This design was run with a modified .lib file in place of the original IHP SG13G2 PDK's. Gate delays, capacitances and power were changed (see the excerpt below), so these are not the results of the original IHP SG13G2. The PDK's .lef, .gds and wire RC files are unchanged.

==> src/rtl/tinyml_cmd_dispatcher_if.sv <==
// Custom-instruction command/response channel. The master issues commands and accepts responses;
// the slave executes commands and returns responses.
interface tinyml_cmd_dispatcher_if;
  logic        cmd_valid;
  logic        cmd_ready;
  logic [9:0]  cmd_function_id;
  logic [31:0] cmd_inputs_0;
  logic [31:0] cmd_inputs_1;
  logic        rsp_valid;
  logic        rsp_ready;
  logic [31:0] rsp_outputs_0;

  modport master (
    output cmd_valid, cmd_function_id, cmd_inputs_0, cmd_inputs_1, rsp_ready,
    input  cmd_ready, rsp_valid, rsp_outputs_0
  );

  modport slave (
    input  cmd_valid, cmd_function_id, cmd_inputs_0, cmd_inputs_1, rsp_ready,
    output cmd_ready, rsp_valid, rsp_outputs_0
  );
endinterface

==> src/rtl/tinyml_cmd_dispatcher.sv <==
// Shares one CPU custom-instruction channel between the tinyML accelerator (fid[9]=0) and the
// user unit (fid[9]=1). Responses return strictly in command order through a registered stage.
module tinyml_cmd_dispatcher #(
  parameter int MAX_OUTSTANDING = 4,
  localparam int CW = $clog2(MAX_OUTSTANDING) + 1
) (
  input  logic                  clk,
  input  logic                  reset,
  tinyml_cmd_dispatcher_if.slave  cpu,
  tinyml_cmd_dispatcher_if.master accel,
  tinyml_cmd_dispatcher_if.master user,
  output logic [CW-1:0]         outstanding,
  output logic                  busy
);

  localparam int PW = $clog2(MAX_OUTSTANDING);
  localparam logic [CW-1:0] FULL_CNT = CW'(MAX_OUTSTANDING);

  logic [MAX_OUTSTANDING-1:0] tag_q;
  logic [PW-1:0]              wr_ptr_q;
  logic [PW-1:0]              rd_ptr_q;
  logic [CW-1:0]              count_q;
  logic                       rsp_valid_q;
  logic [31:0]                rsp_data_q;

  logic sel;
  logic full;
  logic empty;
  logic head;
  logic stage_free;
  logic accept;
  logic load;

  assign sel        = cpu.cmd_function_id[9];
  assign full       = (count_q == FULL_CNT);
  assign empty      = (count_q == '0);
  assign head       = tag_q[rd_ptr_q];
  assign stage_free = !rsp_valid_q || cpu.rsp_ready;

  // Operands fan out to both units; only the valids are steered.
  assign accel.cmd_function_id = cpu.cmd_function_id;
  assign accel.cmd_inputs_0    = cpu.cmd_inputs_0;
  assign accel.cmd_inputs_1    = cpu.cmd_inputs_1;
  assign user.cmd_function_id  = cpu.cmd_function_id;
  assign user.cmd_inputs_0     = cpu.cmd_inputs_0;
  assign user.cmd_inputs_1     = cpu.cmd_inputs_1;

  assign accel.cmd_valid = cpu.cmd_valid && !sel && !full;
  assign user.cmd_valid  = cpu.cmd_valid && sel && !full;
  // Full blocks acceptance even when a pop happens this cycle: no rsp-to-cmd_ready path.
  assign cpu.cmd_ready   = !full && (sel ? user.cmd_ready : accel.cmd_ready);
  assign accept          = cpu.cmd_valid && cpu.cmd_ready;

  assign accel.rsp_ready = !empty && !head && stage_free;
  assign user.rsp_ready  = !empty && head && stage_free;
  assign load            = (accel.rsp_valid && accel.rsp_ready) ||
                           (user.rsp_valid && user.rsp_ready);

  assign cpu.rsp_valid     = rsp_valid_q;
  assign cpu.rsp_outputs_0 = rsp_data_q;
  assign outstanding       = count_q;
  assign busy              = (count_q != '0) || rsp_valid_q;

  always_ff @(posedge clk) begin
    if (reset) begin
      tag_q       <= '0;
      wr_ptr_q    <= '0;
      rd_ptr_q    <= '0;
      count_q     <= '0;
      rsp_valid_q <= 1'b0;
      rsp_data_q  <= '0;
    end else begin
      if (accept) begin
        tag_q[wr_ptr_q] <= sel;
        wr_ptr_q        <= wr_ptr_q + PW'(1);
      end
      if (load) begin
        rd_ptr_q <= rd_ptr_q + PW'(1);
      end
      case ({accept, load})
        2'b10:   count_q <= count_q + CW'(1);
        2'b01:   count_q <= count_q - CW'(1);
        default: count_q <= count_q;
      endcase
      if (load) begin
        rsp_valid_q <= 1'b1;
        rsp_data_q  <= head ? user.rsp_outputs_0 : accel.rsp_outputs_0;
      end else if (stage_free) begin
        rsp_valid_q <= 1'b0;
      end
    end
  end

endmodule

==> src/flat_wrapper.sv <==
// flat-port wrapper written by rule: the top's interface ports become plain ports
module tinyml_cmd_dispatcher_flat 
#(
  parameter int MAX_OUTSTANDING = 4,
  localparam int CW = $clog2(MAX_OUTSTANDING) + 1
)
  (clk, reset, outstanding, busy, cpu_cmd_valid, cpu_cmd_function_id, cpu_cmd_inputs_0, cpu_cmd_inputs_1, cpu_rsp_ready, cpu_cmd_ready, cpu_rsp_valid, cpu_rsp_outputs_0, accel_cmd_valid, accel_cmd_function_id, accel_cmd_inputs_0, accel_cmd_inputs_1, accel_rsp_ready, accel_cmd_ready, accel_rsp_valid, accel_rsp_outputs_0, user_cmd_valid, user_cmd_function_id, user_cmd_inputs_0, user_cmd_inputs_1, user_rsp_ready, user_cmd_ready, user_rsp_valid, user_rsp_outputs_0);
  tinyml_cmd_dispatcher_if cpu_i ();
  tinyml_cmd_dispatcher_if accel_i ();
  tinyml_cmd_dispatcher_if user_i ();
  input  logic clk;
  input  logic reset;
  output logic [CW-1:0] outstanding;
  output logic busy;
  input wire logic [$bits(cpu_i.cmd_valid)-1:0] cpu_cmd_valid;
  input wire logic [$bits(cpu_i.cmd_function_id)-1:0] cpu_cmd_function_id;
  input wire logic [$bits(cpu_i.cmd_inputs_0)-1:0] cpu_cmd_inputs_0;
  input wire logic [$bits(cpu_i.cmd_inputs_1)-1:0] cpu_cmd_inputs_1;
  input wire logic [$bits(cpu_i.rsp_ready)-1:0] cpu_rsp_ready;
  output wire logic [$bits(cpu_i.cmd_ready)-1:0] cpu_cmd_ready;
  output wire logic [$bits(cpu_i.rsp_valid)-1:0] cpu_rsp_valid;
  output wire logic [$bits(cpu_i.rsp_outputs_0)-1:0] cpu_rsp_outputs_0;
  output wire logic [$bits(accel_i.cmd_valid)-1:0] accel_cmd_valid;
  output wire logic [$bits(accel_i.cmd_function_id)-1:0] accel_cmd_function_id;
  output wire logic [$bits(accel_i.cmd_inputs_0)-1:0] accel_cmd_inputs_0;
  output wire logic [$bits(accel_i.cmd_inputs_1)-1:0] accel_cmd_inputs_1;
  output wire logic [$bits(accel_i.rsp_ready)-1:0] accel_rsp_ready;
  input wire logic [$bits(accel_i.cmd_ready)-1:0] accel_cmd_ready;
  input wire logic [$bits(accel_i.rsp_valid)-1:0] accel_rsp_valid;
  input wire logic [$bits(accel_i.rsp_outputs_0)-1:0] accel_rsp_outputs_0;
  output wire logic [$bits(user_i.cmd_valid)-1:0] user_cmd_valid;
  output wire logic [$bits(user_i.cmd_function_id)-1:0] user_cmd_function_id;
  output wire logic [$bits(user_i.cmd_inputs_0)-1:0] user_cmd_inputs_0;
  output wire logic [$bits(user_i.cmd_inputs_1)-1:0] user_cmd_inputs_1;
  output wire logic [$bits(user_i.rsp_ready)-1:0] user_rsp_ready;
  input wire logic [$bits(user_i.cmd_ready)-1:0] user_cmd_ready;
  input wire logic [$bits(user_i.rsp_valid)-1:0] user_rsp_valid;
  input wire logic [$bits(user_i.rsp_outputs_0)-1:0] user_rsp_outputs_0;
  assign cpu_i.cmd_valid = cpu_cmd_valid;
  assign cpu_i.cmd_function_id = cpu_cmd_function_id;
  assign cpu_i.cmd_inputs_0 = cpu_cmd_inputs_0;
  assign cpu_i.cmd_inputs_1 = cpu_cmd_inputs_1;
  assign cpu_i.rsp_ready = cpu_rsp_ready;
  assign cpu_cmd_ready = cpu_i.cmd_ready;
  assign cpu_rsp_valid = cpu_i.rsp_valid;
  assign cpu_rsp_outputs_0 = cpu_i.rsp_outputs_0;
  assign accel_cmd_valid = accel_i.cmd_valid;
  assign accel_cmd_function_id = accel_i.cmd_function_id;
  assign accel_cmd_inputs_0 = accel_i.cmd_inputs_0;
  assign accel_cmd_inputs_1 = accel_i.cmd_inputs_1;
  assign accel_rsp_ready = accel_i.rsp_ready;
  assign accel_i.cmd_ready = accel_cmd_ready;
  assign accel_i.rsp_valid = accel_rsp_valid;
  assign accel_i.rsp_outputs_0 = accel_rsp_outputs_0;
  assign user_cmd_valid = user_i.cmd_valid;
  assign user_cmd_function_id = user_i.cmd_function_id;
  assign user_cmd_inputs_0 = user_i.cmd_inputs_0;
  assign user_cmd_inputs_1 = user_i.cmd_inputs_1;
  assign user_rsp_ready = user_i.rsp_ready;
  assign user_i.cmd_ready = user_cmd_ready;
  assign user_i.rsp_valid = user_rsp_valid;
  assign user_i.rsp_outputs_0 = user_rsp_outputs_0;
  tinyml_cmd_dispatcher #(.MAX_OUTSTANDING(MAX_OUTSTANDING)) u_core (.clk(clk), .reset(reset), .cpu(cpu_i), .accel(accel_i), .user(user_i), .outstanding(outstanding), .busy(busy));
endmodule
==> config.mk <==
export PLATFORM = ihp-sg13g2
export DESIGN_NAME = tinyml_cmd_dispatcher_flat
export DESIGN_NICKNAME = d
export VERILOG_FILES = /design/src/rtl/tinyml_cmd_dispatcher_if.sv /design/src/rtl/tinyml_cmd_dispatcher.sv /design/src/flat_wrapper.sv
export SDC_FILE = /design/constraint.sdc
export NUM_CORES = 1
export LEC_CHECK = 0
export ABC_AREA = 1
export BUFFER_PORTS_ARGS = -buffer_cell sg13g2_buf_4
export CAP_MARGIN = 5
export CORE_UTILIZATION = 39
export DETAILED_ROUTE_END_ITERATION = 16
export LIB_FILES = /design/modified/sg13g2_stdcell_typ_1p20V_25C.lib
export PLACE_DENSITY = 0.83
export SLEW_MARGIN = 10
export SYNTH_ARGS = -nofsm -noshare
export SYNTH_HDL_FRONTEND = slang
export SYNTH_SLANG_ARGS = --single-unit
==> constraint.sdc <==
create_clock -name clk -period 1.1 [get_ports clk]
set_input_delay 0.11 -clock clk [delete_from_list [all_inputs] [get_ports clk]]
set_output_delay 0.11 -clock clk [all_outputs]
set_load 0.01 [all_outputs]
==> ihp-sg13g2_excerpts/config.mk <==
# Some lines of ihp-sg13g2/config.mk
# The design's config.mk overrides what is set with ?=.
export DONT_USE_CELLS += \
sg13g2_lgcp_1 \
sg13g2_sighold \
sg13g2_slgcp_1 \
sg13g2_dfrbp_2
export MIN_ROUTING_LAYER    ?= Metal2
export MAX_ROUTING_LAYER    ?= Metal5
==> ihp-sg13g2_excerpts/tech.lef <==
# Some lines of ihp-sg13g2/lef/sg13g2_tech.lef
LAYER Metal1
  TYPE ROUTING ;
  DIRECTION HORIZONTAL ;
  PITCH 0.42 ;
  WIDTH 0.16 ;
END Metal1
LAYER Metal2
  TYPE ROUTING ;
  DIRECTION VERTICAL ;
  PITCH 0.48 ;
  WIDTH 0.20 ;
END Metal2
LAYER Metal3
  TYPE ROUTING ;
  DIRECTION HORIZONTAL ;
  PITCH 0.42 ;
  WIDTH 0.20 ;
END Metal3
LAYER Metal4
  TYPE ROUTING ;
  DIRECTION VERTICAL ;
  PITCH 0.48 ;
  WIDTH 0.20 ;
END Metal4
LAYER Metal5
  TYPE ROUTING ;
  DIRECTION HORIZONTAL ;
  PITCH 0.42 ;
  WIDTH 0.20 ;
END Metal5
# Some lines of ihp-sg13g2/lef/sg13g2_stdcell.lef
SITE CoreSite
  CLASS CORE ;
  SIZE 0.48 BY 3.78 ;
END CoreSite
==> ihp-sg13g2_excerpts/setRC.tcl <==
# Some lines of ihp-sg13g2/setRC.tcl
# kohm/um and pF/um, for estimates until the routed wires are extracted.
set_layer_rc -layer Metal2 -resistance 2.53519E-03 -capacitance 1.69121E-04
set_layer_rc -layer Metal3 -resistance 1.54329E-03 -capacitance 1.82832E-04
set_layer_rc -layer Metal4 -resistance 6.31424E-04 -capacitance 1.66454E-04
set_layer_rc -layer Metal5 -resistance 6.84051E-04 -capacitance 8.57431E-05
set_wire_rc -signal -resistance 2.07259E-03 -capacitance 1.73072E-04
set_wire_rc -clock -resistance 2.48603E-03 -capacitance 1.44812E-04
==> ihp-sg13g2_excerpts/modified/cells.lib <==
/* modified .lib (not the original values) */
/* An excerpt, not the whole library; the values are the modified ones that the flow read. It holds,
   for a selection of cell families, the type with the most instances after synthesis of run 1. Some
   cells of the worst setup path after layout of run 1 are included. Delay tables are given for some
   arcs of that path, cut to the rows and columns near its slews and loads. Further tables are
   examples, with their first few index points only. Other cells, attributes and tables are omitted.
   */
/* /design/modified/sg13g2_stdcell_typ_1p20V_25C.lib (modified) */
library (sg13g2_stdcell_typ_1p20V_25C) {
  delay_model : table_lookup;
  capacitive_load_unit (1,pf);
  leakage_power_unit : "1pW";
  time_unit : "1ns";
  voltage_unit : "1V";
  nom_voltage : 1.2;
  power_lut_template (POWER_7x7ds1) {
    variable_1 : input_transition_time;
    variable_2 : total_output_net_capacitance;
  }
  lu_table_template (TIMING_DELAY_7x7ds1) {
    variable_1 : input_net_transition;
    variable_2 : total_output_net_capacitance;
  }
  power_lut_template (passive_POWER_7x1ds1) {
    variable_1 : input_transition_time;
  }
  cell (sg13g2_a21oi_1) {
    area : 9.072;
    cell_leakage_power : 234.678;
    pin (Y) {
      direction : "output";
      function : "!((A1*A2)+B1)";
      timing () {
        related_pin : "A1";
        timing_sense : negative_unate;
        timing_type : combinational;
        cell_rise (TIMING_DELAY_7x7ds1) {
          index_1 ("0.0186, 0.0966");
          index_2 ("0.001, 0.0234, 0.039");
          values ( \
            "0.0469102, 0.178703, 0.268736", \
            "0.0726478, 0.211162, 0.301619" \
          );
        }
      }
      internal_power () {
        related_pin : "B1";
        rise_power (POWER_7x7ds1) {
          index_1 ("0.0186, 0.0966, 0.174");
          index_2 ("0.001, 0.0234");
          values ( \
            "0.00176382, 0.00211574", \
            "0.00171707, 0.00192001", \
            "0.00183819, 0.0018598" \
          );
        }
      }
    }
    pin (A1) {
      direction : "input";
      capacitance : 0.00379754;
      rise_capacitance : 0.00376226;
      fall_capacitance : 0.00383282;
    }
    pin (A2) {
      direction : "input";
      capacitance : 0.00384236;
      rise_capacitance : 0.00390073;
      fall_capacitance : 0.00378398;
    }
    pin (B1) {
      direction : "input";
      capacitance : 0.00362665;
      rise_capacitance : 0.00371549;
      fall_capacitance : 0.00353782;
    }
  }
  cell (sg13g2_buf_1) {
    area : 7.2576;
    cell_leakage_power : 130.174;
    pin (X) {
      direction : "output";
      function : "A";
      internal_power () {
        related_pin : "A";
        rise_power (POWER_7x7ds1) {
          index_1 ("0.0186, 0.0966");
          index_2 ("0.001, 0.0234, 0.039");
          values ( \
            "0.00365723, 0.00391963, 0.00391289", \
            "0.00348355, 0.00369863, 0.00374778" \
          );
        }
      }
    }
    pin (A) {
      direction : "input";
      capacitance : 0.00285187;
      rise_capacitance : 0.00288884;
      fall_capacitance : 0.0028149;
    }
  }
  cell (sg13g2_buf_2) {
    area : 9.072;
    pin (X) {
      direction : "output";
      function : "A";
      timing () {
        related_pin : "A";
        timing_sense : positive_unate;
        timing_type : combinational;
        cell_rise (TIMING_DELAY_7x7ds1) {
          index_1 ("0.0186, 0.0966, 0.174");
          index_2 ("0.001, 0.0468");
          values ( \
            "0.0493401, 0.111058", \
            "0.0822874, 0.144956", \
            "0.103605, 0.167578" \
          );
        }
      }
    }
    pin (A) {
      direction : "input";
      capacitance : 0.00330027;
      rise_capacitance : 0.00335538;
      fall_capacitance : 0.00324516;
    }
  }
  cell (sg13g2_dfrbpq_1) {
    area : 48.9888;
    cell_leakage_power : 561.568;
    pin (Q) {
      direction : "output";
      function : "IQ";
    }
    pin (CLK) {
      direction : "input";
      capacitance : 0.00420991;
      rise_capacitance : 0.00451341;
      fall_capacitance : 0.00385583;
      internal_power () {
        rise_power (passive_POWER_7x1ds1) {
          index_1 ("0.0186, 0.0966, 0.174");
          values ( \
            "0.00629668, 0.00607648, 0.00609153" \
          );
        }
      }
    }
    pin (D) {
      direction : "input";
      capacitance : 0.00215782;
      rise_capacitance : 0.00214249;
      fall_capacitance : 0.00217317;
    }
    pin (RESET_B) {
      direction : "input";
      capacitance : 0.00773172;
      rise_capacitance : 0.00774682;
      fall_capacitance : 0.00771914;
    }
    ff (IQ,IQN) {
      clear : "RESET_B'";
      clocked_on : "CLK";
      next_state : "D";
    }
  }
  cell (sg13g2_dfrbpq_2) {
    area : 50.8032;
    pin (Q) {
      direction : "output";
      function : "IQ";
      timing () {
        related_pin : "CLK";
        timing_sense : non_unate;
        timing_type : rising_edge;
        cell_fall (TIMING_DELAY_7x7ds1) {
          index_1 ("0.0186, 0.0966, 0.174");
          index_2 ("0.001, 0.0468");
          values ( \
            "0.125097, 0.171877", \
            "0.15328, 0.200006", \
            "0.172266, 0.218988" \
          );
        }
      }
    }
    pin (CLK) {
      direction : "input";
      capacitance : 0.00422417;
      rise_capacitance : 0.00452819;
      fall_capacitance : 0.00386948;
    }
    pin (D) {
      direction : "input";
      capacitance : 0.00216339;
      rise_capacitance : 0.00214826;
      fall_capacitance : 0.00217852;
    }
    pin (RESET_B) {
      direction : "input";
      capacitance : 0.00779869;
      rise_capacitance : 0.00781444;
      fall_capacitance : 0.00778558;
    }
    ff (IQ,IQN) {
      clear : "RESET_B'";
      clocked_on : "CLK";
      next_state : "D";
    }
  }
  cell (sg13g2_inv_1) {
    area : 5.4432;
    cell_leakage_power : 112.146;
    pin (Y) {
      direction : "output";
      function : "!(A)";
      timing () {
        related_pin : "A";
        timing_sense : negative_unate;
        timing_type : combinational;
        cell_rise (TIMING_DELAY_7x7ds1) {
          index_1 ("0.0186, 0.0966, 0.174");
          index_2 ("0.001, 0.0234");
          values ( \
            "0.0281736, 0.116309", \
            "0.0545718, 0.174509", \
            "0.0677592, 0.220611" \
          );
        }
      }
    }
    pin (A) {
      direction : "input";
      capacitance : 0.00384238;
      rise_capacitance : 0.00391173;
      fall_capacitance : 0.00377305;
    }
  }
  cell (sg13g2_nand2_1) {
    area : 7.2576;
    cell_leakage_power : 109.682;
    pin (Y) {
      direction : "output";
      function : "!(A*B)";
      timing () {
        related_pin : "A";
        timing_sense : negative_unate;
        timing_type : combinational;
        cell_fall (TIMING_DELAY_7x7ds1) {
          index_1 ("0.0186, 0.0966, 0.174");
          index_2 ("0.001, 0.0234");
          values ( \
            "0.0247224, 0.101796", \
            "0.0434036, 0.135791", \
            "0.0539336, 0.164982" \
          );
        }
      }
    }
    pin (A) {
      direction : "input";
      capacitance : 0.0040403;
      rise_capacitance : 0.0040987;
      fall_capacitance : 0.00398191;
    }
    pin (B) {
      direction : "input";
      capacitance : 0.00416937;
      rise_capacitance : 0.00433444;
      fall_capacitance : 0.00400428;
    }
  }
  cell (sg13g2_nand3_1) {
    area : 9.072;
    pin (Y) {
      direction : "output";
      function : "!(A*B*C)";
      timing () {
        related_pin : "A";
        timing_sense : negative_unate;
        timing_type : combinational;
        cell_fall (TIMING_DELAY_7x7ds1) {
          index_1 ("0.0186, 0.0966");
          index_2 ("0.001, 0.0234");
          values ( \
            "0.0360223, 0.147799", \
            "0.0569249, 0.178006" \
          );
        }
      }
      timing () {
        related_pin : "B";
        timing_sense : negative_unate;
        timing_type : combinational;
        cell_fall (TIMING_DELAY_7x7ds1) {
          index_1 ("0.0966, 0.174, 0.3294");
          index_2 ("0.001, 0.0234");
          values ( \
            "0.0650267, 0.182913", \
            "0.0790783, 0.208781", \
            "0.0980244, 0.252992" \
          );
        }
      }
    }
    pin (A) {
      direction : "input";
      capacitance : 0.00403168;
      rise_capacitance : 0.00408204;
      fall_capacitance : 0.00398132;
    }
    pin (B) {
      direction : "input";
      capacitance : 0.00421329;
      rise_capacitance : 0.00436087;
      fall_capacitance : 0.0040657;
    }
    pin (C) {
      direction : "input";
      capacitance : 0.00417084;
      rise_capacitance : 0.00434035;
      fall_capacitance : 0.00400133;
    }
  }
  cell (sg13g2_nor2_2) {
    area : 10.8864;
    pin (Y) {
      direction : "output";
      function : "!(A+B)";
      timing () {
        related_pin : "A";
        timing_sense : negative_unate;
        timing_type : combinational;
        cell_rise (TIMING_DELAY_7x7ds1) {
          index_1 ("0.0186, 0.0966");
          index_2 ("0.0234, 0.039");
          values ( \
            "0.0807143, 0.115186", \
            "0.104042, 0.139119" \
          );
        }
      }
    }
    pin (A) {
      direction : "input";
      capacitance : 0.00812465;
      rise_capacitance : 0.00806064;
      fall_capacitance : 0.00818866;
    }
    pin (B) {
      direction : "input";
      capacitance : 0.00784605;
      rise_capacitance : 0.00805157;
      fall_capacitance : 0.00764051;
    }
  }
  cell (sg13g2_nor2b_1) {
    area : 9.072;
    cell_leakage_power : 257.911;
    pin (Y) {
      direction : "output";
      function : "!(A+!B_N)";
      timing () {
        related_pin : "B_N";
        timing_sense : positive_unate;
        timing_type : combinational;
        cell_fall (TIMING_DELAY_7x7ds1) {
          index_1 ("0.0186, 0.0966");
          index_2 ("0.001, 0.0234");
          values ( \
            "0.0447858, 0.0858184", \
            "0.0701661, 0.112096" \
          );
        }
      }
    }
    pin (A) {
      direction : "input";
      capacitance : 0.00409287;
      rise_capacitance : 0.00419633;
      fall_capacitance : 0.00398941;
    }
    pin (B_N) {
      direction : "input";
      capacitance : 0.0031723;
      rise_capacitance : 0.00321458;
      fall_capacitance : 0.00313004;
    }
  }
  cell (sg13g2_o21ai_1) {
    area : 9.072;
    cell_leakage_power : 229.218;
    pin (Y) {
      direction : "output";
      function : "!((A1+A2)*B1)";
      timing () {
        related_pin : "A1";
        timing_sense : negative_unate;
        timing_type : combinational;
        cell_rise (TIMING_DELAY_7x7ds1) {
          index_1 ("0.0186, 0.0966");
          index_2 ("0.001, 0.0234");
          values ( \
            "0.0641678, 0.214682", \
            "0.0915344, 0.245791" \
          );
        }
      }
    }
    pin (A1) {
      direction : "input";
      capacitance : 0.00337155;
      rise_capacitance : 0.00346418;
      fall_capacitance : 0.00327892;
    }
    pin (A2) {
      direction : "input";
      capacitance : 0.0033406;
      rise_capacitance : 0.00352754;
      fall_capacitance : 0.00315366;
    }
    pin (B1) {
      direction : "input";
      capacitance : 0.00320963;
      rise_capacitance : 0.00329962;
      fall_capacitance : 0.00311964;
    }
  }
  cell (sg13g2_tiehi) {
    area : 7.2576;
    cell_leakage_power : 100.454;
    pin (L_HI) {
      direction : "output";
      function : "1";
    }
  }
}
# results with the modified .lib
# ---- Word-level counts from Yosys, hierarchy flattened
# Index checks and enable logic that the tools add are counted.
dict set report totals {
  ff_bits 44
  word_cells 51
}
dict set report op_classes {
  magnitude_cmp 3
  n_addsub 4
  n_mux 10
  n_eq_ne 3
  reduce_logical 25
}
# operator count
set op_table {}
lappend op_table {{$mux W32} 1}
lappend op_table {{$logic_and A1 B1 Y1} 13}
lappend op_table {{$lt A2 B3 Y1 const B} 2}
lappend op_table {{$pmux W3 S2} 1}
lappend op_table {{$logic_not A1 Y1} 5}
lappend op_table {{$mux W1} 5}
lappend op_table {{$add A2 B1 Y2 const B} 2}
lappend op_table {{$bwmux W4} 1}
lappend op_table {{$reduce_bool A2 Y1} 2}
lappend op_table {{$add A3 B1 Y3 const B} 1}
lappend op_table {{$eq A3 B3 Y1 const B} 1}
lappend op_table {{$logic_not A3 Y1} 1}
lappend op_table {{$logic_or A1 B1 Y1} 3}
lappend op_table {{$reduce_bool A3 Y1} 1}
lappend op_table {{$sub A3 B1 Y3 const B} 1}
lappend op_table {{$bmux W1 S2} 1}
lappend op_table {{$demux W1 S2} 1}
lappend op_table {{$eq A2 B1 Y1 const B} 1}
lappend op_table {{$eq A2 B2 Y1 const B} 1}
lappend op_table {{$ge A2 B1 Y1 const B} 1}

# ---- Logic depth before layout (Yosys ltp)
# Gate-level depths: netlist of run 1.
dict set report depth {
  depth_word 9
  mapped_depth 12
  mapped_depth_nobuf 12
}

# ---- Worst setup path before layout of run 1
# No wires, ideal clock.
dict set report synth_path {
  path_type {reg-to-reg}
  startpoint {register u_core.count_q[2] (netlist: u_core.outstanding[2])}
  endpoint {register u_core.rsp_data_q[0] (netlist: u_core.cpu.rsp_outputs_0[0])}
  setup_time_ps 94
  path_slack_ps 132
  n_path_buf 2
  arrival_time_ps 874
  period_less_slack_ps 968
  stages_incl_launch_ff 10
  path_cell_list {dfrbpq_1 -> inv_2 -> a21oi_2 -> nor2b_2 -> nand2_1 -> nand2_2 -> buf_8 -> buf_8 -> o21ai_1 -> a21oi_1}
}
dict set report synth_via {
  elab_chain_cells 6
}
# element line_no
set synth_rtl {}
lappend synth_rtl {{start, declared} tinyml_cmd_dispatcher.sv:22} ;# logic [CW-1:0] count_q;
lappend synth_rtl {{start signal, assigned} tinyml_cmd_dispatcher.sv:81} ;# 2'b10: count_q <= count_q + CW'(1);
lappend synth_rtl {{start signal, assigned} tinyml_cmd_dispatcher.sv:82} ;# 2'b01: count_q <= count_q - CW'(1);
lappend synth_rtl {{start signal, assigned} tinyml_cmd_dispatcher.sv:83} ;# default: count_q <= count_q;
lappend synth_rtl {{$logic_not A3 Y1} tinyml_cmd_dispatcher.sv:36} ;# assign empty = (count_q == '0);
lappend synth_rtl {{$logic_not A1 Y1} tinyml_cmd_dispatcher.sv:54} ;# assign accel.rsp_ready = !empty && !head && stage_free;
lappend synth_rtl {{$logic_and A1 B1 Y1 (2 in a row)} tinyml_cmd_dispatcher.sv:54}
lappend synth_rtl {{via accel_rsp_ready} flat_wrapper.sv:27} ;# output wire logic [$bits(accel_i.rsp_ready)-1:0] accel_rsp_ready;
lappend synth_rtl {{$logic_and A1 B1 Y1} tinyml_cmd_dispatcher.sv:56} ;# assign load = (accel.rsp_valid && accel.rsp_ready) ||
lappend synth_rtl {{$logic_or A1 B1 Y1} tinyml_cmd_dispatcher.sv:56}
lappend synth_rtl {{end signal, assigned} tinyml_cmd_dispatcher.sv:87} ;# rsp_data_q <= head ? user.rsp_outputs_0 : accel.rsp_outputs_0;
lappend synth_rtl {{end, declared} tinyml_cmd_dispatcher.sv:24} ;# logic [31:0] rsp_data_q;
# The timed path passes the listed nets, and every way through them passes these cells.
# A chain may end at the register's enable or synchronous reset.

# ---- Worst setup path in the final report of run 1
dict set report layout_path {
  startpoint {register u_core.rd_ptr_q[0]}
  endpoint {register u_core.count_q[2] (netlist: u_core.outstanding[2])}
}
dict set report layout_via {
  elab_chain_cells 9
}
# element line_no
set layout_rtl {}
lappend layout_rtl {{start, declared} tinyml_cmd_dispatcher.sv:21} ;# logic [PW-1:0] rd_ptr_q;
lappend layout_rtl {{start signal, assigned} tinyml_cmd_dispatcher.sv:78} ;# rd_ptr_q <= rd_ptr_q + PW'(1);
lappend layout_rtl {{$bmux W1 S2 (*)} tinyml_cmd_dispatcher.sv:37} ;# assign head = tag_q[rd_ptr_q];
lappend layout_rtl {{$mux W1 (not written as such) (*)} tinyml_cmd_dispatcher.sv:37}
lappend layout_rtl {{$logic_not A1 Y1} tinyml_cmd_dispatcher.sv:54}
lappend layout_rtl {{$logic_and A1 B1 Y1 (2 in a row)} tinyml_cmd_dispatcher.sv:54}
lappend layout_rtl {{$logic_and A1 B1 Y1} tinyml_cmd_dispatcher.sv:56}
lappend layout_rtl {{$logic_or A1 B1 Y1 (*)} tinyml_cmd_dispatcher.sv:56}
lappend layout_rtl {{$eq A2 B1 Y1 / $eq A2 B2 Y1 (equally long branches)} tinyml_cmd_dispatcher.sv:80} ;# case ({accept, load})
lappend layout_rtl {{$pmux W3 S2 / $reduce_bool A2 Y1 (equally long branches)} n/a}
# Mark *: on every way between the ends. The rest lies on a longest branch, timed or not. The select of a mux whose other input is x is not followed.

# ---- Use of the excerpt's cells after synthesis of run 1
# lib_cell count total_area_um2
set synth_cell_usage {}
lappend synth_cell_usage {buf_1 156 1132.2}
lappend synth_cell_usage {a21oi_1 72 653.2}
lappend synth_cell_usage {dfrbpq_1 44 2155.5}
lappend synth_cell_usage {o21ai_1 39 353.8}
lappend synth_cell_usage {nor2b_1 36 326.6}
lappend synth_cell_usage {inv_1 15 81.6}
lappend synth_cell_usage {nand2_1 14 101.6}
lappend synth_cell_usage {buf_2 7 63.5}
lappend synth_cell_usage {nor2_2 4 43.5}
lappend synth_cell_usage {nand3_1 4 36.3}
lappend synth_cell_usage {tiehi 1 7.3}
lappend synth_cell_usage {{other types (8)} 35 339.3}
lappend synth_cell_usage {{all cells} 427 5294.4}

# ---- Cell delays on the worst setup path of the routed design of run 1
# With extracted wires. A load is pins plus wire; the timer also models wire resistance, so a delay can differ from the table's value at that load.
dict set report layout_path_start {
  path_type {reg-to-reg}
  launch_clk_at_ns 0.2130
}
# lib_cell arc edges wire_delay_in_ns in_slew_ns load_pF cell_delay_ns t_out_ns
set layout_arcs {}
lappend layout_arcs {dfrbpq_2 {CLK -> Q} {rise -> fall} 0.0000 0.0514 0.0288 0.1651 0.3781}
lappend layout_arcs {nand2b_1 {A_N -> Y} {fall -> fall} 0.0002 0.0424 0.0067 0.0794 0.4578}
lappend layout_arcs {nor2b_2 {B_N -> Y} {fall -> fall} 0.0001 0.0430 0.0114 0.0723 0.5301}
lappend layout_arcs {nor2_2 {A -> Y} {fall -> rise} 0.0001 0.0265 0.0310 0.0997 0.6299}
lappend layout_arcs {nand3_1 {B -> Y} {rise -> fall} 0.0004 0.1075 0.0097 0.1132 0.7436}
lappend layout_arcs {nand2_2 {A -> Y} {fall -> rise} 0.0001 0.0874 0.0453 0.0992 0.8428}
lappend layout_arcs {buf_2 {A -> X} {rise -> rise} 0.0002 0.0918 0.0142 0.0982 0.9412}
lappend layout_arcs {nand3_1 {A -> Y} {rise -> fall} 0.0000 0.0366 0.0136 0.1050 1.0463}
lappend layout_arcs {nand2_1 {B -> Y} {fall -> rise} 0.0002 0.1142 0.0070 0.0644 1.1109}
lappend layout_arcs {nand2_1 {A -> Y} {rise -> fall} 0.0001 0.0471 0.0052 0.0471 1.1581}
lappend layout_arcs {nor2b_1 {B_N -> Y} {fall -> fall} 0.0000 0.0387 0.0052 0.0591 1.2173}
dict set report layout_capture {
  arrival_time_ns 1.2173
  required_time_ns 1.2306
  path_slack_ns 0.0133
}

# results with the modified .lib
==> results of run 1 <==
-- power by group --
group / switching, mW / internal [mW]
Sequential: 0.294 / 1.76
Clock: 0.471 / 0.277
Combinational: 1.86 / 1.32
Total: 2.63 / 3.36
-- metal layers --
layer	part of all wire	global-route usage	vias to the layer above
Metal5	0	0	-
Metal4	0.049	0.0213	0
Metal2	0.51	0.169	1113
Metal1	-	-	1355
Metal3	0.44	0.113	90
-- through the flow --
stage               area (um2)  setup slack [ns]  cells  power (mW)
finish                    6980            0.0133    489        5.98
global route              6980           -0.0438    489        6.45
CTS                       6710           -0.0176    479        5.66
detailed placement        6470            -0.108    463        4.84
global placement          6460            0.0318    462        4.72
floorplan                 5610             0.132    470        3.57
-- cells in the final DEF (no fill, tap or decap) --
cell type,instances
buf_4,130
nor2_1,13
a21oi_2,6
a21oi_1,67
buf_1,33
dfrbpq_1,43
tiehi,44
nand2_2,6
nand3_1,4
nand2b_2,1
dfrbpq_2,1
nor3_1,7
nor2_2,7
inv_1,12
inv_2,6
nand2_1,10
buf_16,2
buf_8,12
buf_2,8
nand2b_1,1
o21ai_1,39
nor2b_1,35
nor2b_2,2
-- how the worst min path moves through the flow --
stage	from	cells past startpoint	slack [ns]	end
floorplan	reset	1	0.15	u_core.outstanding[1]
global placement	cpu_cmd_function_id[8]	0	0.22	accel_cmd_function_id[8]
detailed placement	cpu_cmd_function_id[8]	0	0.22	accel_cmd_function_id[8]
CTS	reset	2	0.03	u_core.outstanding[1]
global route	reset	2	0.02	u_core.outstanding[1]
finish	reset	2	0.04	u_core.outstanding[1]
-- cell families (layout without fill, tap and decap cells) --
family,after synthesis,in the layout,synth area share
AO/OA/AOI/OAI,112,112,0.193
buffers and inverters,184,203,0.259
flip-flops,44,44,0.407
other,1,44,0.00137
AND/OR/NAND/NOR,86,86,0.140
-- flip-flops by register name, indices dropped and copies added, names as in the netlist --
signal	flops
u_core.cpu.rsp_outputs_0	32
u_core.cpu.rsp_valid	1
u_core.outstanding	3
u_core.rd_ptr_q	2
u_core.tag_q	4
u_core.wr_ptr_q	2
-- timing repair --
action | in CTS | in global routing
pin swaps | 1 | 8
gates resized for setup | 7 | 32
setup buffers | 3 | 10
hold endpoints to repair | 0 | 0
endpoints found under the setup margin | 21 | 36
-- layout make-up --
cell class                      count  area, um2  area share
Clock buffer                       13        189      0.0270
Inverter                           18        109      0.0156
Multi-Input combinational cell    198       1820       0.261
Sequential cell                    44       2160       0.309
Tie cell                           44        319      0.0457
Timing Repair Buffer              172       2380       0.341
==> results.tsv, run 1 <==
stage	metric	value	unit
timing	fin_crit	1.09	ns
synth	netlist_instances	427	
synth	ys_ff_latch	44	
synth	synth_top_cell_by_area	dfrbpq_1	
worst_setup_path	max_stage_delay	0.17	ns
synth	synth.area.top_cells	dfrbpq_1 41%, buf_1 21%, a21oi_1 12%, o21ai_1 6.7%, nor2b_1 6.2%	
synth	yosysTopAreaCellShare	0.407	
finish	drive_gt1_frac	0.370	
job	maxCapViolCount	0	
die	core-area	13200	um2
timing	final.setup.tns	0	ns
grt	grt_pass1_wl	19000	um
grt	antenna_found_initial	0	
die	die_width	152	um
grt	grt_overflow	0	
clock_tree	clock-sinks	44	
worst_setup_path	path_delay_family	simple AND/OR/NAND/NOR gates	
clock_tree	ctsRootBufferMaster	buf_4	
clock_tree	cts_hold_buf	0	
timing	min_period_over_period	0.988	
die	fp.dieArea	23000	um2
power_and_ir_drop	leakage	721	nW
die	start_util	0.402	
power_and_ir_drop	ir_worst_vdd	10.5	mV
worst_setup_path	path_max_fanout	6	
grt	grt_max_degree	9	
route	ant_nets	0	
route	viasPerCell	5.23	
synth	synth.most_common_cell	buf_1	
die	num_rows	30	
worst_setup_path	start_kind	flip-flop	
synth	yosys-top-cells-count	156 x buf_1, 72 x a21oi_1, 44 x dfrbpq_1	
synth	synth.distinct_cells	19	
worst_hold_path	hp-class	in -> reg	
power_and_ir_drop	powerDensity	857	nW/um2
finish	finish.utilization	0.530	
synth	synth_seq_area_share	0.407	
timing	finalHoldViolations	0	
route	routed_wl	13100	um
synth	syn_area	5290	um2
clock_tree	cts_max_level	3	
timing	finalHoldWorstSlack	0.0367	ns
route	vias	2558	
place	portBuffers	116	
route	wl_per_cell	26.7	um
route	wl_metal3	5740	um
worst_setup_path	cp_cell_sequence	nand2b_1 > nor2b_2 > nor2_2 > nand3_1 > nand2_2 > buf_2 > nand3_1 > nand2_1 > nand2_1 > nor2b_1	
route	drt_iter0_markers	102	
timing	worst_clock_skew	0.00704	ns
place	globalplace.congestion	0.598	
synth	yosys_warnings	1	
worst_setup_path	path_depth	10	
timing	setup_violations	0	
route	dr.pass1.iters	4	
worst_setup_path	endpoint	u_core.outstanding[2]	
die	pin_count	336	
worst_setup_path	critPathSlowestCell	dfrbpq_2	
clock_tree	cts_tree	done	
worst_setup_path	crit_start	u_core.rd_ptr_q[0]	
grt	grt.total_usage	0.0734	
timing	drv_slew	0	
die	die_h	152	um
die	nWellTaps	0	
status	status	completed	
clock_tree	insertion_delay	0.21	ns
clock_tree	clock_path_buffers	2	
worst_setup_path	rrSetupSlack	0.01	ns
place	dpl.hpwl	10700	um
finish	fin_nets	633	
timing	relSlewSlack	0.935	
worst_setup_path	regToRegStartpoint	u_core.rd_ptr_q[0]	
route	metal4_length	644	um
timing	max_freq	0.920	GHz
worst_setup_path	path_class	reg -> reg	
worst_setup_path	critPathBufInv	1	
timing	fanout_violations	0	
timing	max_slew.worst_pin.slew	0.163	ns
worst_setup_path	required	1.23	ns
synth	synth_area_per_cell	12.4	um2
clock_tree	path_clk_slew	0.05	ns
finish	fill_cells	762	
worst_setup_path	regToRegEndpoint	u_core.outstanding[2]	
route	drcViolationCount	0	
route	wirelength_metal2	6690	um
finish	areaGrowthSynthToFinish	31.9	%
grt	grt_pass1_vias	2692	
finish	antenna_cells	0	
clock_tree	numCtsBuffers	9	
worst_setup_path	rr_worst_depth	10	
worst_setup_path	crit_path_end_kind	flip-flop	
synth	synth-main-ff-cell	dfrbpq_1	
timing	rsz0062_at_grt	yes	
worst_setup_path	arrival	1.22	ns
No activity file was read; power rests on OpenSTA's default activity.
==> run 2, diff against run 1 <==
--- a/config.mk
+++ b/config.mk
@@ -8,10 +8,12 @@
 export ABC_AREA = 1
 export BUFFER_PORTS_ARGS = -buffer_cell sg13g2_buf_4
 export CAP_MARGIN = 5
-export CORE_UTILIZATION = 39
+export CELL_PAD_IN_SITES_DETAIL_PLACEMENT = 1
+export CELL_PAD_IN_SITES_GLOBAL_PLACEMENT = 2
+export CORE_UTILIZATION = 19
 export DETAILED_ROUTE_END_ITERATION = 16
 export LIB_FILES = /design/modified/sg13g2_stdcell_typ_1p20V_25C.lib
-export PLACE_DENSITY = 0.83
+export PLACE_DENSITY_LB_ADDON = 0.1
 export SLEW_MARGIN = 10
 export SYNTH_ARGS = -nofsm -noshare
 export SYNTH_HDL_FRONTEND = slang
# results with the modified .lib
==> run 2 against run 1 <==
Compared with the run above: utilization down 28 points; first-iteration DRC count down 36%; register-to-register slack better by 0.06 ns; critical path type unchanged; design area down 1.4%; largest cell class unchanged; hold slack better by 0.047 ns.
==> results.tsv, run 2 (synthesized netlist as in run 1, its figures left out) <==
stage	metric	value	unit	change
route	routed_wl	14600	um	was 13100 um
grt	antenna_found_initial	0		unchanged
clock_tree	cts_max_level	3		unchanged
place	place_ws	-0.0320	ns	was -0.108 ns
worst_setup_path	max_stage_delay	0.15	ns	was 0.17 ns
route	wl_per_cell	30.3	um	was 26.7 um
timing	drv_slew	0		unchanged
clock_tree	path_clk_slew	0.03	ns	was 0.05 ns
route	ant_nets	0		unchanged
worst_setup_path	path_max_fanout	8		was 6
place	globalplace.congestion	0.538		was 0.598
timing	fin_crit	1.02	ns	was 1.09 ns
clock_tree	clock-sinks	44		unchanged
die	die_width	202	um	was 152 um
route	wirelength_metal2	6950	um	was 6690 um
clock_tree	insertion_delay	0.17	ns	was 0.21 ns
worst_setup_path	critPathSlowestCell	dfrbpq_2		unchanged
die	pin_count	336		unchanged
clock_tree	ctsRootBufferMaster	buf_8		was buf_4
grt	grt.total_usage	0.0483		was 0.0734
power_and_ir_drop	p_sw_frac	0.435		was 0.439
finish	mostFrequentLayoutCell	buf_4		unchanged
timing	min_period_over_period	0.930		was 0.988
timing	relSlewSlack	0.935		about the same
timing	finalHoldWorstSlack	0.0839	ns	was 0.0367 ns
worst_setup_path	required	1.17	ns	was 1.23 ns
die	die_h	202	um	was 152 um
worst_setup_path	path_class	reg -> reg		unchanged
timing	finalHoldViolations	0		unchanged
finish	antenna_cells	0		unchanged
timing	worst_clock_skew	0.00509	ns	was 0.00704 ns
worst_setup_path	start_kind	flip-flop		unchanged
timing	fin_ws	0.0765	ns	was 0.0133 ns
worst_setup_path	crit_path_end_kind	flip-flop		unchanged
die	num_rows	43		was 30
timing	fanout_violations	0		unchanged
route	drt_iter0_markers	65		was 102
clock_tree	clock_path_buffers	2		unchanged
worst_setup_path	arrival	1.09	ns	was 1.22 ns
status	status	completed		unchanged
place	dpl.hpwl	12200	um	was 10700 um
finish	largest_reg_flops	32		unchanged
power_and_ir_drop	p_sw	2.64	mW	was 2.63 mW
die	start_util	0.196		was 0.402
route	viasPerCell	5.26		was 5.23
power_and_ir_drop	seqPwrFrac	0.341		was 0.344
route	dr.pass1.iters	4		unchanged
power_and_ir_drop	combPwrFrac	0.486		was 0.531
clock_tree	numCtsBuffers	9		unchanged
power_and_ir_drop	ir_worst_vdd	4.98	mV	was 10.5 mV
grt	grt_pass1_vias	2918		was 2692
worst_setup_path	rr_worst_depth	9		was 10
finish	final_cell_mix	121 x buf_4, 72 x a21oi_1, 44 x tiehi, 41 x dfrbpq_1, 39 x o21ai_1		was 130 x buf_4, 67 x a21oi_1, 44 x tiehi, 43 x dfrbpq_1, 39 x o21ai_1
power_and_ir_drop	p_int	3.43	mW	was 3.36 mW
timing	setup_violations	0		unchanged
route	drcViolationCount	0		unchanged
job	maxCapViolCount	0		unchanged
die	fp.dieArea	40800	um2	was 23000 um2
power_and_ir_drop	powerDensity	881	nW/um2	was 857 nW/um2
die	nWellTaps	0		unchanged
timing	max_slew.worst_pin.slew	0.162	ns	was 0.163 ns
route	metal4_length	358	um	was 644 um
route	vias	2535		was 2558
worst_hold_path	min_path_cells	2		unchanged
power_and_ir_drop	leakage	2160	nW	was 721 nW
grt	grt_max_degree	9		unchanged
finish	fin_nets	626		was 633
power_and_ir_drop	p_total	6.07	mW	was 5.98 mW
worst_hold_path	hp-class	in -> reg		unchanged
route	wl_metal3	7270	um	was 5740 um
finish	areaGrowthSynthToFinish	30.1	%	was 31.9%
finish	layout.cells.non_filler	482		was 489
power_and_ir_drop	pwr-share-clk	0.173		was 0.125
die	core-area	27100	um2	was 13200 um2
place	dp.cells	461		was 463
grt	grt_pass1_wl	21400	um	was 19000 um
finish	drive_gt1_frac	0.365		was 0.370
timing	rsz0062_at_grt	yes		unchanged
clock_tree	cts_tree	done		unchanged
grt	grt_overflow	0		unchanged
worst_setup_path	cp_cell_sequence	nand2b_1 > nor2b_2 > nor2_2 > nand3_1 > nand2_2 > buf_8 > buf_1 > o21ai_1 > a21oi_1		was nand2b_1 > nor2b_2 > nor2_2 > nand3_1 > nand2_2 > buf_2 > nand3_1 > nand2_1 > nand2_1 > nor2b_1
timing	max_freq	0.977	GHz	was 0.920 GHz
place	portBuffers	116		unchanged
-- run 2: cell count changes in the layout (fill, tap and decap cells not counted), sizes merged --
cell	before	now
buf	185	178
-- run 2: power groups by stage --
stage          sequential [mW]  clock (mW)  combinational [mW]
2_1_floorplan             2.12           0                1.45
3_3_place_gp              2.07           0                2.83
3_5_place_dp              2.09           0                2.82
4_1_cts                   2.09        1.10                2.86
5_1_grt                   2.13        1.17                3.35
6_report                  2.07        1.05                2.95
-- run 2: final cells by class --
| cell class | instances | area, um2 |
|---|---|---|
| Clock buffer | 13 | 270 |
| Fill cell | 2001 | 20200 |
| Tie cell | 44 | 319 |
| Timing Repair Buffer | 165 | 2230 |
| Multi-Input combinational cell | 198 | 1790 |
| Sequential cell | 44 | 2160 |
| Inverter | 18 | 111 |
-- run 2: metrics by stage --
stage	utilization	TNS (ns)	cell area (um2)
2_1_floorplan	-	0	5610
3_3_place_gp	0.238	-0.00482	6440
3_5_place_dp	0.238	-0.0995	6440
4_1_cts	0.249	0	6740
5_1_grt	0.254	-0.0306	6890
6_report	0.254	0	6890
-- run 2: final timing paths --
kind,startpoint,endpoint,slack [ns]
min reg2reg,u_core.tag_q[1],u_core.tag_q[1],0.24
min,reset,u_core.outstanding[1],0.08
max,u_core.rd_ptr_q[0],u_core.cpu.rsp_outputs_0[4],0.08
max reg2reg,u_core.rd_ptr_q[0],u_core.cpu.rsp_outputs_0[4],0.08
-- run 2: worst max-delay path: cells and delay by family, from the launching register on --
family	cells	cell delay (ns)
AND/OR/NAND/NOR	5	0.44
buffers and inverters	2	0.20
flip-flops	1	0.15
AO/OA/AOI/OAI	2	0.14
-- run 2: layer usage --
metal | share of wire | track usage
Metal4 | 0.025 | 0.00530
Metal3 | 0.50 | 0.0885
Metal5 | 0.00069 | 0
Metal2 | 0.48 | 0.101
-- run 2: repair_timing --
action / in CTS / in global routing
setup endpoints to repair: 8 / 30
gates resized for setup: 6 / 19
hold buffers: 0 / 0
pin swaps: 1 / 7
setup buffers: 0 / 8
==> run 3, diff against run 2 <==
--- a/config.mk
+++ b/config.mk
@@ -10,10 +10,12 @@
 export CAP_MARGIN = 5
 export CELL_PAD_IN_SITES_DETAIL_PLACEMENT = 1
 export CELL_PAD_IN_SITES_GLOBAL_PLACEMENT = 2
+export CORE_ASPECT_RATIO = 1.75
 export CORE_UTILIZATION = 19
 export DETAILED_ROUTE_END_ITERATION = 16
 export LIB_FILES = /design/modified/sg13g2_stdcell_typ_1p20V_25C.lib
 export PLACE_DENSITY_LB_ADDON = 0.1
+export REMOVE_ABC_BUFFERS = 1
 export SLEW_MARGIN = 10
 export SYNTH_ARGS = -nofsm -noshare
 export SYNTH_HDL_FRONTEND = slang
# results with the modified .lib
==> run 3 against run 2 <==
Compared with the run above: maximum frequency is 4.8% lower; first-iteration DRC count is 25% higher; register-to-register slack worse by 0.05 ns; sequential share of layout area is 0.72 points lower; utilization is 0.13 points higher; largest power group unchanged; clock skew is 0.0025 ns lower.
==> results.tsv, run 3 (synthesized netlist as in run 1, its figures left out) <==
stage	metric	value	unit	change
worst_setup_path	max_stage_delay	0.18	ns	was 0.15 ns
clock_tree	cts_tree	done		unchanged
route	wl_per_cell	49.0	um	was 30.3 um
worst_setup_path	critPathSlowestCell	dfrbpq_2		unchanged
timing	worst_clock_skew	0.00255	ns	was 0.00509 ns
die	fp.dieArea	41200	um2	was 40800 um2
timing	min_period_over_period	0.978		was 0.930
worst_hold_path	hp-class	in -> reg		unchanged
worst_setup_path	cp_cell_sequence	nand2_2 > nand2_1 > nor2_1 > nor2_2 > nor2b_2 > nand2_2 > nand2_2 > buf_8 > buf_8 > buf_8 > o21ai_1 > a21oi_1		was nand2b_1 > nor2b_2 > nor2_2 > nand3_1 > nand2_2 > buf_8 > buf_1 > o21ai_1 > a21oi_1
timing	rsz0062_at_grt	yes		unchanged
finish	finish.utilization	0.256		was 0.254
worst_setup_path	path_class	reg -> reg		unchanged
route	viasPerCell	5.78		was 5.26
die	num_rows	58		was 43
grt	grt_pass1_vias	3341		was 2918
grt	grt.total_usage	0.0783		was 0.0483
grt	grt_pass1_wl	32000	um	was 21400 um
place	dpl.hpwl	21000	um	was 12200 um
place	globalplace.congestion	0.595		was 0.538
route	drt_iter0_markers	81		was 65
worst_setup_path	arrival	1.15	ns	was 1.09 ns
finish	largest_reg_flops	32		unchanged
route	ant_nets	0		unchanged
power_and_ir_drop	ir_worst_vdd	8.98	mV	was 4.98 mV
timing	fanout_violations	0		unchanged
worst_setup_path	crit_path_end_kind	flip-flop		unchanged
clock_tree	clock_path_buffers	2		unchanged
finish	mostFrequentLayoutCell	buf_4		unchanged
die	start_util	0.192		was 0.196
worst_setup_path	path_max_fanout	8		unchanged
timing	relSlewSlack	0.928		was 0.935
timing	fin_crit	1.08	ns	was 1.02 ns
finish	final_cell_mix	122 x buf_4, 71 x a21oi_1, 44 x tiehi, 41 x dfrbpq_1, 39 x o21ai_1		was 121 x buf_4, 72 x a21oi_1, 44 x tiehi, 41 x dfrbpq_1, 39 x o21ai_1
clock_tree	ctsRootBufferMaster	buf_8		unchanged
place	place_ws	-0.0842	ns	was -0.0320 ns
die	core-area	27600	um2	was 27100 um2
job	maxCapViolCount	0		unchanged
route	vias	2837		was 2535
grt	grt_max_degree	9		unchanged
grt	top_usage_layer	Metal3		was Metal2
route	routed_wl	24100	um	was 14600 um
timing	fin_ws	0.0245	ns	was 0.0765 ns
grt	use_metal2	0.127		was 0.101
die	pin_count	336		unchanged
die	die_width	161	um	was 202 um
clock_tree	numCtsBuffers	9		unchanged
grt	globalRoutemetal4Util	0.00360		was 0.00530
timing	setup_violations	0		unchanged
clock_tree	clock-sinks	44		unchanged
finish	drive_gt1_frac	0.369		was 0.365
clock_tree	insertion_delay	0.17	ns	about the same
die	nWellTaps	0		unchanged
timing	drv_slew	0		unchanged
route	drcViolationCount	0		unchanged
worst_setup_path	start_kind	flip-flop		unchanged
finish	fin_nets	635		was 626
grt	antenna_found_initial	0		unchanged
finish	areaGrowthSynthToFinish	33.1	%	was 30.1%
power_and_ir_drop	powerDensity	880	nW/um2	was 881 nW/um2
place	portBuffers	116		unchanged
worst_setup_path	required	1.18	ns	was 1.17 ns
timing	max_slew.worst_pin.slew	0.181	ns	was 0.162 ns
grt	grt_overflow	0		unchanged
power_and_ir_drop	leakage	2190	nW	was 2160 nW
die	die_h	256	um	was 202 um
clock_tree	cts_max_level	3		unchanged
clock_tree	path_clk_slew	0.03	ns	about the same
finish	antenna_cells	0		unchanged
route	dr.pass1.iters	4		unchanged
status	status	completed		unchanged
timing	finalHoldViolations	0		unchanged
timing	max_freq	0.930	GHz	was 0.977 GHz
grt	grtUsagemetal3	0.144		was 0.0885
==> run 3: changes by cell type in the layout (fill, tap and decap cells not counted), sizes merged <==
cell	delta
buf	+9
==> run 3: area by class of cell <==
type / instances / area (um2)
Timing Repair Buffer: 174 / 2380
Inverter: 18 / 111
Tie cell: 44 / 319
Multi-Input combinational cell: 198 / 1810
Sequential cell: 44 / 2160
Clock buffer: 13 / 270
Fill cell: 2066 / 20500
==> run 3: path summary, 6_finish.rpt <==
kind / start / to / slack, ns / cells past startpoint
setup / recovery: u_core.rd_ptr_q[0] / u_core.cpu.rsp_outputs_0[3] / 0.02 / 12
hold / removal: reset / u_core.outstanding[1] / 0.09 / 2
setup reg to reg: u_core.rd_ptr_q[0] / u_core.cpu.rsp_outputs_0[3] / 0.02 / 12
hold reg to reg: u_core.rd_ptr_q[1] / u_core.rd_ptr_q[1] / 0.25 / 2
==> run 3: metal layers <==
metal	share of wire	wire, um
Metal2	0.36	8660
Metal3	0.51	12300
Metal4	0.014	332
Metal5	0.12	2830
==> run 3: worst max-delay path, delay by kind of cell (launching register included) <==
kind / cells / cell delay (ns)
buffers and inverters: 3 / 0.25
DFF: 1 / 0.18
AOI/OAI and AO/OA: 2 / 0.16
and+or+nand+nor: 7 / 0.41
==> run 3: repair_timing <==
item                                    4_1_cts  5_1_grt
resized for setup                             5       24
endpoints found under the setup margin        6       38
setup buffers                                 4        9
pin swaps                                     1       14
hold buffers                                  0        0
cloned                                        0        0
==> run 3: power by group <==
part / internal [mW] / switching (mW)
clock: 0.471 / 0.571
combinational: 1.28 / 1.80
sequential: 1.77 / 0.303
total: 3.52 / 2.68
==> run 3: stage by stage <==
step	cells	instance area [um2]	power (mW)	hold slack, ns	TNS (ns)
floorplan	304	4340	3.25	0.153	-32.01
global placement	464	6550	4.95	0.220	0
detailed placement	465	6550	4.97	0.220	-0.381
CTS	482	6870	6.16	0.0751	0
global route	491	7050	6.80	0.0682	-1.28
finish	491	7050	6.20	0.0854	0
